<file path="src/rtl/beat_phase_sequencer.sv">
// Beat/phase sequencer feeding a 74LS191 down-counter: presets it, counts, alternates SCAN/ACTION.
// Define BEAT_SEQ_TIMEOUT_EN to add a COUNT-state timeout that latches FAULT until CLR.
module beat_phase_sequencer #(
  parameter logic [3:0]  SCAN_PRESET    = 4'd9,
  parameter logic [3:0]  ACTION_PRESET  = 4'd4,
  parameter int unsigned LOAD_CYCLES    = 2,
  parameter int unsigned TIMEOUT_CYCLES = 20
) (
  input  logic       CLK,
  input  logic       CLR,
  input  logic       RUN,
  input  logic       STEP,
  input  logic       RCO_n,
  output logic [3:0] D,
  output logic       LOAD_n,
  output logic       CTEN_n,
  output logic       DOWN_UP_n,
  output logic       SCAN,
  output logic       ACTION,
  output logic       PHASE_END,
  output logic       FAULT
);

  typedef enum logic [2:0] {
    StIdle,
    StLoad,
    StCount,
    StEnd
`ifdef BEAT_SEQ_TIMEOUT_EN
    , StFault
`endif
  } state_e;

  localparam logic [2:0] LoadLast = 3'(LOAD_CYCLES - 1);

`ifdef BEAT_SEQ_TIMEOUT_EN
  localparam int unsigned TmoW    = $clog2(TIMEOUT_CYCLES + 1);
  localparam logic [TmoW-1:0] TmoLast = TmoW'(TIMEOUT_CYCLES - 1);
  logic [TmoW-1:0] tmo_cnt_q;
`else
  // The timeout length is meaningless without the timeout logic.
  if (TIMEOUT_CYCLES == 0) begin : g_timeout_unused
  end
`endif

  state_e     state_q;
  logic       next_scan_q;
  logic       step_q;
  logic [2:0] load_cnt_q;
  logic [3:0] d_q;
  logic       load_n_q;
  logic       cten_n_q;
  logic       down_up_n_q;
  logic       scan_q;
  logic       action_q;
  logic       phase_end_q;
  logic       fault_q;

  logic       step_rise;
  logic       start_req;
  logic [3:0] next_preset;

  assign step_rise   = STEP & ~step_q;
  assign start_req   = RUN | step_rise;
  assign next_preset = next_scan_q ? SCAN_PRESET : ACTION_PRESET;

  always_ff @(posedge CLK or posedge CLR) begin
    if (CLR) begin
      state_q     <= StIdle;
      next_scan_q <= 1'b1;
      step_q      <= 1'b0;
      load_cnt_q  <= 3'd0;
      d_q         <= 4'd0;
      load_n_q    <= 1'b1;
      cten_n_q    <= 1'b1;
      down_up_n_q <= 1'b1;
      scan_q      <= 1'b0;
      action_q    <= 1'b0;
      phase_end_q <= 1'b0;
      fault_q     <= 1'b0;
`ifdef BEAT_SEQ_TIMEOUT_EN
      tmo_cnt_q   <= '0;
`endif
    end else begin
      step_q <= STEP;
      unique case (state_q)
        StIdle: begin
          if (start_req) begin
            state_q    <= StLoad;
            load_cnt_q <= 3'd0;
            d_q        <= next_preset;
            load_n_q   <= 1'b0;
            scan_q     <= next_scan_q;
            action_q   <= ~next_scan_q;
          end
        end
        StLoad: begin
          if (load_cnt_q == LoadLast) begin
            state_q  <= StCount;
            load_n_q <= 1'b1;
            cten_n_q <= 1'b0;
`ifdef BEAT_SEQ_TIMEOUT_EN
            tmo_cnt_q <= '0;
`endif
          end else begin
            load_cnt_q <= load_cnt_q + 3'd1;
          end
        end
        StCount: begin
          // The counter also steps on this edge and wraps; the next LOAD fixes that.
          if (!RCO_n) begin
            state_q     <= StEnd;
            cten_n_q    <= 1'b1;
            phase_end_q <= 1'b1;
            next_scan_q <= ~next_scan_q;
          end
`ifdef BEAT_SEQ_TIMEOUT_EN
          else if (tmo_cnt_q == TmoLast) begin
            state_q  <= StFault;
            cten_n_q <= 1'b1;
            load_n_q <= 1'b1;
            scan_q   <= 1'b0;
            action_q <= 1'b0;
            fault_q  <= 1'b1;
          end else begin
            tmo_cnt_q <= tmo_cnt_q + TmoW'(1);
          end
`endif
        end
        StEnd: begin
          phase_end_q <= 1'b0;
          if (RUN) begin
            state_q    <= StLoad;
            load_cnt_q <= 3'd0;
            d_q        <= next_preset;
            load_n_q   <= 1'b0;
            scan_q     <= next_scan_q;
            action_q   <= ~next_scan_q;
          end else begin
            state_q  <= StIdle;
            scan_q   <= 1'b0;
            action_q <= 1'b0;
          end
        end
`ifdef BEAT_SEQ_TIMEOUT_EN
        StFault: begin
          fault_q <= 1'b1;
        end
`endif
        default: begin
          state_q <= StIdle;
        end
      endcase
    end
  end

  assign D         = d_q;
  assign LOAD_n    = load_n_q;
  assign CTEN_n    = cten_n_q;
  assign DOWN_UP_n = down_up_n_q;
  assign SCAN      = scan_q;
  assign ACTION    = action_q;
  assign PHASE_END = phase_end_q;
  assign FAULT     = fault_q;

endmodule

</file>
<file path="config.mk">
export PLATFORM = ihp-sg13g2
export DESIGN_NAME = beat_phase_sequencer
export DESIGN_NICKNAME = d
export VERILOG_FILES = /design/src/rtl/beat_phase_sequencer.sv
export SDC_FILE = /design/constraint.sdc
export NUM_CORES = 1
export LEC_CHECK = 0
export ABC_CLOCK_PERIOD_IN_PS = 1100
export BUFFER_PORTS_ARGS = -buffer_cell sg13g2_buf_4
export CAP_MARGIN = 15
export CORE_AREA = 18 18 81 84
export DETAILED_ROUTE_END_ITERATION = 8
export DIE_AREA = 0 0 99 102
export MAX_ROUTING_LAYER = Metal4
export PLACE_DENSITY = 0.58
export SLEW_MARGIN = 0
export SYNTH_ARGS = -nofsm -noshare
export SYNTH_HDL_FRONTEND = slang
export SYNTH_SLANG_ARGS = --single-unit
export TNS_END_PERCENT = 1
</file>
<file path="constraint.sdc">
create_clock -name CLK -period 1.1 [get_ports CLK]
set_clock_uncertainty 0.1 [all_clocks]
set_input_delay 0.11 -clock CLK [delete_from_list [all_inputs] [get_ports CLK]]
set_output_delay 0.11 -clock CLK [all_outputs]
set_load 0.03 [all_outputs]
</file>
==> metrics.cfg, run 1 <==
[synth]
synth_seq_cells = 14
synth_top_area_cell = dfrbpq_1
synth_cell_types = 26
yosysSeqAreaShare_pct = 50.0
yosysWarnings = 1
synthesis.area_um2 = 1370
synthCells = 88
synth_top_area_share_pct = 50.0
synth_area_leaders = dfrbpq_1 50%, nand2_1 5.3%, o21ai_1 5.3%, nor2_1 4.2%, a22oi_1 4.0%
postSynthAreaPerCell_um2 = 15.6
synth_common_cells = 14 x dfrbpq_1, 10 x nand2_1, 8 x nor2_1, 8 x o21ai_1, 7 x inv_1
yosysMostFrequentCell = dfrbpq_1
synthFlopType = dfrbpq_1

[timing]
period_share_pct = 93.4
worst_hold_slack_ns = 0.0879
setup_tns_ns = 0
setup_viol = 0
period_minus_slack_ns = 1.03
fmax_mhz = 974
drv_fanout = 0
max_slew_margin_pct = 91.0
worst_pin_slew_ns = 0.224
rsz0062_at_grt = false
hold_viol = 0
report.final.slew_viol_count = 0

[placement]
place_inst = 100
io_buffers = 12
dp_hpwl_mm = 1.72
place.gp.congestion = 0.559

[route]
avgRoutedWirePerCell_um = 21.3
wl_mm = 2.24
drc = 0
via_per_inst = 5.66
ant_nets = 0
first_pass_iters = 4
drt_iter0_markers = 41
vias = 594

[final_layout]
final_cells = 105
diodes = 0
syn_to_final_growth_pct = 15.2
layout-drive-gt1-share_pct = 19.0
final_core_util_pct = 39.4
nets = 112

[critical_path]
cp_slowest_cell = dlygate4sd3_1
critPathCaptureType = flip-flop
critPathLaunchType = input port
path_max_fanout = 4
crit_buf_inv = 1
cpPeakStageDelay_ns = 0.38
cp.required_ns = 1.06
crit_chain = dlygate4sd3_1, nand2b_2, a21oi_2, o21ai_1, a21o_1
critPathKind = in -> reg
crit_arrival_ns = 0.99
critPathTopFamily = compound AO/OA/AOI/OAI gates

[floorplanning]
die_h_um = 102
core_area_um2 = 4010
ios = 16
start_util_pct = 34.2
row_count = 17
dieArea_um2 = 10100
taps = 0
die_w_um = 99

[power_and_ir_drop]
power_density_nw_per_um2 = 1260
power_mw = 1.99
ir_drop_v = 0.00918
leakagePower_nw = 157

[global_routing]
grt_use_metal3_pct = 5.05
grt_pass1_vias = 625
grt_use_total_pct = 4.67
grt_start_max_net_pins = 9
busiest_layer = Metal2
antenna_found_initial = 0
grt_pass1_wl_mm = 3.76
grt_overflow_total = 0
use_metal2_pct = 8.84
metal4_usage_pct = 0

[job]
maxCapViolCount = 0

[cts]
cts_max_level = 1
clock_latency_ns = 0.18
cts_tree = done
clkTransAtPathRegs_ns = 0.07
numCtsBuffers = 3
cts_buffer_depth = 2
ctsRootBufferMaster = buf_2
cts_sinks = 14

[run_status]
outcome = completed

[worst_hold_path]
holdCritPathClass = in -> reg

## worst register-to-register path: stages (launching register included)
cell      delay (ns)
dfrbpq_1        0.24
buf_4           0.14
a21oi_2         0.04
o21ai_1         0.21
a21o_1          0.16
## metal layers
metal   part of all wire, %  up-vias  wire length, um
Metal5                    0        -                0
Metal2                   57      257             1280
Metal3                   41        8              926
Metal4                  1.3        0               29
Metal1                    -      329                -
## per-stage QoR
stage          setup slack, ns  instance area (um^2)
3_5_place_dp             0.105                  1540
6_report                0.0729                  1580
2_1_floorplan            0.272                  1380
3_3_place_gp             0.159                  1540
4_1_cts                 0.0134                  1580
5_1_grt                0.00521                  1580
## registers in the layout, indices dropped and copies added, names as in the netlist
signal / flops
next_scan_q: 1
CTEN_n: 1
SCAN: 1
PHASE_END: 1
ACTION: 1
state_q: 2
D: 2
step_q: 1
load_cnt_q: 3
LOAD_n: 1
## final timing paths
| kind | cells after the start | slack [ns] | endpoint | startpoint |
|---|---|---|---|---|
| setup / recovery | 5 | 0.07 | load_cnt_q[0] | STEP |
| hold / removal | 3 | 0.09 | PHASE_END | RCO_n |
| setup reg to reg | 4 | 0.10 | load_cnt_q[0] | state_q[1] |
| hold reg to reg | 2 | 0.21 | LOAD_n | LOAD_n |
| max in group asynchronous | 3 | 0.58 | CTEN_n | CLR |
| min in group asynchronous | 2 | 0.20 | ACTION | CLR |
## power by group
part / switching (mW) / total (mW) / internal (mW)
Sequential: 0.111 / 1.06 / 0.945
Combinational: 0.423 / 0.771 / 0.348
Clock: 0.103 / 0.158 / 0.0552
## placed cells by master, fill, tap and decap left out
cell type | netlist | final
dfrbpq_1 | 14 | 14
buf_4 | 0 | 12
nand2_1 | 10 | 10
o21ai_1 | 8 | 8
nor2_1 | 8 | 8
inv_1 | 7 | 7
a22oi_1 | 5 | 5
buf_1 | 4 | 5
nor2b_1 | 4 | 4
a21oi_1 | 4 | 4
buf_2 | 1 | 4
nand2b_1 | 3 | 3
a21o_1 | 3 | 3
nand3_1 | 2 | 2
nor3_1 | 2 | 2
tielo | 1 | 2
inv_4 | 1 | 1
nand2b_2 | 1 | 1
a21oi_2 | 1 | 1
nor4_1 | 1 | 1
nand4_1 | 1 | 1
xnor2_1 | 1 | 1
xor2_1 | 1 | 1
or3_1 | 1 | 1
nand3b_1 | 1 | 1
tiehi | 1 | 1
dlygate4sd3_1 | 0 | 1
buf_8 | 2 | 1
## cells by family after synthesis
logic type / count (synthesis) / share of synthesized area [%]
simple gates: 34 / 21.3
compound gates: 21 / 15.7
buf+inv: 15 / 9.79
flops: 14 / 50.0
xor+xnor: 2 / 2.12
other cells: 2 / 1.06
## cell type report
cell class	count	area (um^2)
timing repair buffer	20	259
inverter	8	49.0
fill	264	2430
tie	3	21.8
multi-input combinational	57	537
sequential	14	686
clock buffer	3	27.2
## what timing repair did
item / CTS / global route
resized for setup: 0 / 0
hold endpoints to repair: 1 / 0
hold buffers: 1 / 0
endpoints found under the setup margin: 0 / 4
setup buffers: 0 / 2
No activity file was read; power rests on OpenSTA's default activity.
==> run 2: changes to the inputs <==
- ABC_CLOCK_PERIOD_IN_PS: 1100 -> unset
- CTS_BUF_LIST: unset -> sg13g2_buf_4 sg13g2_buf_8 sg13g2_buf_16
==> run 2 against run 1 <==
Compared with the run above: maximum frequency increased by 0.51%; sequential share of layout area fell by 0.69 points; register-to-register slack improved by 0.04 ns; utilization increased by 0.63 points; cell area increased by 1.6%; highest routed layer unchanged; power up 3.3%; critical path depth unchanged; first-iteration DRC count grew 12%; die area did not move; routed wire length is 0.71% lower; sequential power about the same.
==> metrics.cfg, run 2 (synthesized netlist as in run 1, its figures left out) <==
[placement]
dp_hpwl_mm = 1.72  ; unchanged
place.gp.congestion = 0.559  ; unchanged
placed_cell_area_um2 = 1540  ; unchanged
io_buffers = 12  ; unchanged
place_inst = 100  ; unchanged
place_ws_ns = 0.105  ; unchanged

[global_routing]
grt_start_max_net_pins = 9  ; unchanged
grt_overflow_total = 0  ; unchanged
grt_pass1_vias = 625  ; unchanged
antenna_found_initial = 0  ; unchanged
grt_pass1_wl_mm = 3.76  ; unchanged
grt_use_total_pct = 4.67  ; unchanged

[final_layout]
fill_cells = 260  ; -1.5%
largest_register_ffs = 3  ; unchanged
syn_to_final_growth_pct = 17.1
mostFrequentLayoutCells = 15 x buf_4, 14 x dfrbpq_1, 10 x nand2_1
largest_register = load_cnt_q
final_common_cell = buf_4
design_area_um2 = 1610  ; +1.6%
final_core_util_pct = 40.0  ; +0.63 points
final_cells = 106  ; +0.95%
diodes = 0  ; unchanged
nets = 113  ; +0.89%
layout-drive-gt1-share_pct = 19.8  ; +0.76 points

[cts]
cts_max_level = 1  ; unchanged
clock_latency_ns = 0.18  ; about the same
cts_buffer_depth = 2  ; unchanged
cts_tree = done
cts_sinks = 14  ; unchanged
clkTransAtPathRegs_ns = 0.05  ; -0.02 ns
numCtsBuffers = 3  ; unchanged
ctsRootBufferMaster = buf_4

[critical_path]
cpPeakStageDelay_ns = 0.37  ; about the same
rr_worst_depth = 5  ; +1
critPathKind = in -> reg
crit_arrival_ns = 0.99  ; about the same
path_max_fanout = 3  ; -1
cp_slowest_cell = dlygate4sd3_1
critPathCaptureType = flip-flop
cp.required_ns = 1.06  ; about the same
crit_chain = dlygate4sd3_1, nor2b_1, nor2_1, nor4_1, or3_1
critPathLaunchType = input port

[timing]
rsz0062_at_grt = false
period_minus_slack_ns = 1.02  ; -0.00526 ns
setup_viol = 0  ; unchanged
setup_ws_ns = 0.0781  ; +0.00526 ns
fmax_mhz = 979  ; +0.51%
max_slew_margin_pct = 91.8  ; +0.72 points
period_share_pct = 92.9  ; -0.48 points
hold_viol = 0  ; unchanged
setup_tns_ns = 0  ; unchanged
worst_pin_slew_ns = 0.206  ; -0.0182 ns
drv_fanout = 0  ; unchanged
report.final.slew_viol_count = 0  ; unchanged
worst_hold_slack_ns = 0.0923  ; +0.00439 ns

[floorplanning]
start_util_pct = 34.2  ; unchanged
core_area_um2 = 4010  ; unchanged
die_h_um = 102  ; unchanged
taps = 0  ; unchanged
dieArea_um2 = 10100  ; unchanged
ios = 16  ; unchanged
row_count = 17  ; unchanged
die_w_um = 99  ; unchanged

[power_and_ir_drop]
power_density_nw_per_um2 = 1280  ; +1.7%
power_mw = 2.05  ; +3.3%
leakagePower_nw = 156  ; -0.59%
ir_drop_v = 0.0155  ; +69%

[route]
wl_mm = 2.22  ; -0.71%
dr_wl_metal3_um = 946  ; +2.2%
avgRoutedWirePerCell_um = 21.0  ; -1.7%
via_per_inst = 5.63  ; -0.44%
wl_metal4_um = 7  ; -76%
drt_iter0_markers = 46  ; +12%
vias = 597  ; +0.51%
drc = 0  ; unchanged
first_pass_iters = 4  ; unchanged
ant_nets = 0  ; unchanged
metal2Wirelength_mm = 1.27  ; -0.94%

[job]
maxCapViolCount = 0  ; unchanged

[run_status]
outcome = completed

[worst_hold_path]
worstHoldPathCells = 3  ; unchanged
holdCritPathClass = in -> reg

-- run 2: cell count changes in the layout (fill, tap and decap cells not counted) --
cell | previous run | this run
buf_2 | 4 | 2
buf_4 | 12 | 15
-- run 2: path summary, 6_finish.rpt --
check | startpoint | to | slack (ns)
worst max register to register | state_q[0] | D[2] | 0.14
worst min-delay path | RCO_n | PHASE_END | 0.09
worst max-delay path | STEP | D[2] | 0.08
min in group asynchronous | CLR | ACTION | 0.20
max in group asynchronous | CLR | CTEN_n | 0.57
worst min register to register | LOAD_n | LOAD_n | 0.20
-- run 2: what timing repair did --
| item | 4_1_cts | 5_1_grt |
|---|---|---|
| hold endpoints to repair | 1 | 0 |
| gates resized for setup | 0 | 0 |
| hold buffers | 1 | 0 |
| endpoints found under the setup margin | 0 | 6 |
| setup buffers | 0 | 3 |
-- run 2: routing by layer --
layer,share of wire (%),vias to the layer above,global-route usage (%)
Metal5,0,-,-
Metal1,-,331,-
Metal4,0.32,0,0
Metal2,57,260,8.84
Metal3,43,6,5.05
-- run 2: power breakdown --
part / total, mW / switching [mW] / internal [mW]
Clock: 0.207 / 0.106 / 0.101
Sequential: 1.06 / 0.112 / 0.951
Combinational: 0.780 / 0.423 / 0.357
-- run 2: layout make-up --
type / count / area (um^2) / area share [%]
Sequential cell: 14 / 686 / 42.7
Clock buffer: 3 / 43.5 / 2.71
Timing Repair Buffer: 21 / 269 / 16.7
Multi-Input combinational cell: 57 / 537 / 33.4
Tie cell: 3 / 21.8 / 1.36
Inverter: 8 / 49.0 / 3.05
-- run 2: worst max-delay path, delay by kind of cell --
family / cells / cell delay [ns]
buffers and inverters: 1 / 0.37
AND/OR/NAND/NOR: 4 / 0.51
==> run 3: changes to the inputs <==
--- a/config.mk
+++ b/config.mk
@@ -8,8 +8,8 @@
 export BUFFER_PORTS_ARGS = -buffer_cell sg13g2_buf_4
 export CAP_MARGIN = 15
-export CORE_AREA = 18 18 81 84
+export CORE_AREA = 22 22 85 88
 export CTS_BUF_LIST = sg13g2_buf_4 sg13g2_buf_8 sg13g2_buf_16
 export DETAILED_ROUTE_END_ITERATION = 8
-export DIE_AREA = 0 0 99 102
+export DIE_AREA = 0 0 107 110
 export MAX_ROUTING_LAYER = Metal4
 export PLACE_DENSITY = 0.58
==> constraint.sdc (replaced) <==
create_clock -name CLK -period 1.1 [get_ports CLK]
set_clock_uncertainty 0.1 [all_clocks]
set_input_delay 0.11 -clock CLK [delete_from_list [all_inputs] [get_ports CLK]]
set_output_delay 0.11 -clock CLK [all_outputs]
set_load 0.01 [all_outputs]
==> run 3 against run 2 <==
Compared with the run above: clock power shrank 3%; sequential power is essentially flat; die area grew 17%; sequential share of layout area grew 0.34 points; hold slack lost 0.0024 ns; critical endpoint is now load_cnt_q[2]; via count grew 0.67%; register-to-register slack is essentially flat; setup slack lost 0.044 ns; maximum frequency shrank 4.1%.
==> metrics.cfg, run 3 (synthesized netlist as in run 1, its figures left out) <==
[power_and_ir_drop]
ir_drop_v = 0.0106  ; -31%
leakagePower_nw = 162  ; +3.8%
netSwitchingFraction_pct = 28.6  ; -2.7 points
p_clk_share_pct = 10.4  ; +0.3 points
power_mw = 1.93  ; -5.7%
power.net_switching_mw = 0.553  ; -14%
intPower_mw = 1.38  ; -2.0%
p_seq_share_pct = 55.5  ; +3.7 points
power_density_nw_per_um2 = 1210  ; -4.9%
pwr-share-comb_pct = 34.1  ; -4.0 points

[cts]
clock_latency_ns = 0.17  ; about the same
numCtsBuffers = 3  ; unchanged
cts_max_level = 1  ; unchanged
clkTransAtPathRegs_ns = 0.05  ; about the same
cts_buffer_depth = 2  ; unchanged
ctsRootBufferMaster = buf_4
cts_tree = done
cts_sinks = 14  ; unchanged

[timing]
period_share_pct = 96.9  ; +4.0 points
hold_viol = 0  ; unchanged
setup_viol = 0  ; unchanged
worst_pin_slew_ns = 0.219  ; +0.0129 ns
max_slew_margin_pct = 91.3  ; -0.51 points
drv_fanout = 0  ; unchanged
report.final.slew_viol_count = 0  ; unchanged
fmax_mhz = 938  ; -4.1%
setup_ws_ns = 0.0340  ; -0.0442 ns
rsz0062_at_grt = true
period_minus_slack_ns = 1.07  ; +0.0442 ns
worst_hold_slack_ns = 0.0899  ; -0.00245 ns
setup_tns_ns = 0  ; unchanged

[global_routing]
grt_start_max_net_pins = 9  ; unchanged
grt_overflow_total = 0  ; unchanged
grt_use_total_pct = 4.37  ; -0.30 points
grt_pass1_wl_mm = 3.97  ; +5.6%
antenna_found_initial = 0  ; unchanged
grt_pass1_vias = 622  ; -0.48%

[job]
maxCapViolCount = 0  ; unchanged

[placement]
place_ws_ns = 0.150  ; +0.0444 ns
io_buffers = 12  ; unchanged
dp_hpwl_mm = 1.87  ; +8.8%
place.gp.congestion = 0.575  ; +2.9%

[final_layout]
diodes = 0  ; unchanged
largest_register = load_cnt_q
largest_register_ffs = 3  ; unchanged
nets = 110  ; -2.7%
final_common_cell = buf_4
mostFrequentLayoutCells = 15 x buf_4, 14 x dfrbpq_1, 10 x nand2_1
layout-drive-gt1-share_pct = 20.4  ; +0.58 points
fill_cells = 257  ; -1.2%
syn_to_final_growth_pct = 16.1

[critical_path]
crit_buf_inv = 2  ; +1
r2r-end = load_cnt_q[2]
r2r-start = state_q[0]
critPathTopFamily = compound AO/OA/AOI/OAI gates
cp_slowest_cell = dlygate4sd3_1
path_max_fanout = 4  ; +1
critPathLaunchType = input port
critPathKind = in -> reg
cpPeakStageDelay_ns = 0.36  ; about the same
rr_worst_depth = 3  ; -2
cp.required_ns = 1.06  ; about the same
crit_arrival_ns = 1.03  ; +0.04 ns
critPathCaptureType = flip-flop
crit_chain = dlygate4sd3_1, buf_4, nand2b_2, a21oi_2, o21ai_1, a21o_1
rrSetupSlack_ns = 0.13  ; about the same

[floorplanning]
core_area_um2 = 4040  ; +0.77%
dieArea_um2 = 11800  ; +17%
die_h_um = 110  ; +7.8%
row_count = 17  ; unchanged
start_util_pct = 33.9  ; -0.26 points
die_w_um = 107  ; +8.1%
ios = 16  ; unchanged
taps = 0  ; unchanged

[route]
avgRoutedWirePerCell_um = 23.5  ; +12%
ant_nets = 0  ; unchanged
first_pass_iters = 4  ; unchanged
wl_metal4_um = 14  ; +100%
vias = 601  ; +0.67%
wl_mm = 2.42  ; +9.1%
drc = 0  ; unchanged
drt_iter0_markers = 68  ; +48%
dr_wl_metal3_mm = 1.08  ; +14%
via_per_inst = 5.83  ; +3.6%
metal2Wirelength_mm = 1.33  ; +5.1%

[worst_hold_path]
hold_end = PHASE_END
worstHoldPathCells = 3  ; unchanged
min_from = RCO_n
holdCritPathClass = in -> reg

[run_status]
outcome = completed

## run 3: changes by cell type in the layout (fill, tap and decap cells not counted), sizes merged
cell / previous run / this run
buf: 23 / 20
## run 3: final cells by class
cell class	count	area, um^2	share of cell area [%]
Clock buffer	3	43.5	2.73
Inverter	8	49.0	3.08
Multi-Input combinational cell	57	548	34.4
Sequential cell	14	686	43.1
Tie cell	3	21.8	1.37
Timing Repair Buffer	18	245	15.4
## run 3: timing repair
action                     CTS  global route
hold buffers                 1             0
setup buffers                0             0
hold endpoints to repair     1             0
setup endpoints to repair    0             6
gates resized for setup      0             1
## run 3: how the worst max path moves through the flow
stage / cells after the start / slack [ns] / from / to
after floorplan: 5 / 0.27 / state_q[1] / D[2]
after global placement: 3 / 0.16 / state_q[0] / load_cnt_q[2]
after detailed placement: 3 / 0.15 / state_q[0] / load_cnt_q[2]
after CTS: 6 / 0.02 / STEP / load_cnt_q[2]
after global routing: 6 / -0.03 / STEP / load_cnt_q[1]
final: 6 / 0.03 / STEP / load_cnt_q[2]
## run 3: power groups by stage
stage               clock network, mW  registers, mW  logic, mW
finish                          0.201           1.07      0.660
global route                    0.231           1.09      0.745
CTS                             0.210           1.07      0.662
detailed placement                  0           1.08      0.651
global placement                    0           1.07      0.646
floorplan                           0           1.05      0.457
## run 3: through the flow
stage | cells | instance area (um^2) | utilization [%]
2_1_floorplan | 89 | 1380 | -
3_3_place_gp | 99 | 1520 | 37.7
3_5_place_dp | 99 | 1520 | 37.7
4_1_cts | 103 | 1580 | 39.2
5_1_grt | 103 | 1590 | 39.4
6_report | 103 | 1590 | 39.4
## run 3: worst register-to-register path, stage delays in order, from the launching register on
cell	delay [ns]
dfrbpq_1	0.25
buf_2	0.14
o21ai_1	0.20
a21o_1	0.16
## run 3: layer usage
layer | global-route usage, % | part of all wire (%)
Metal3 | 5.19 | 44
Metal2 | 7.68 | 55
Metal5 | - | 0
Metal4 | 0 | 0.58
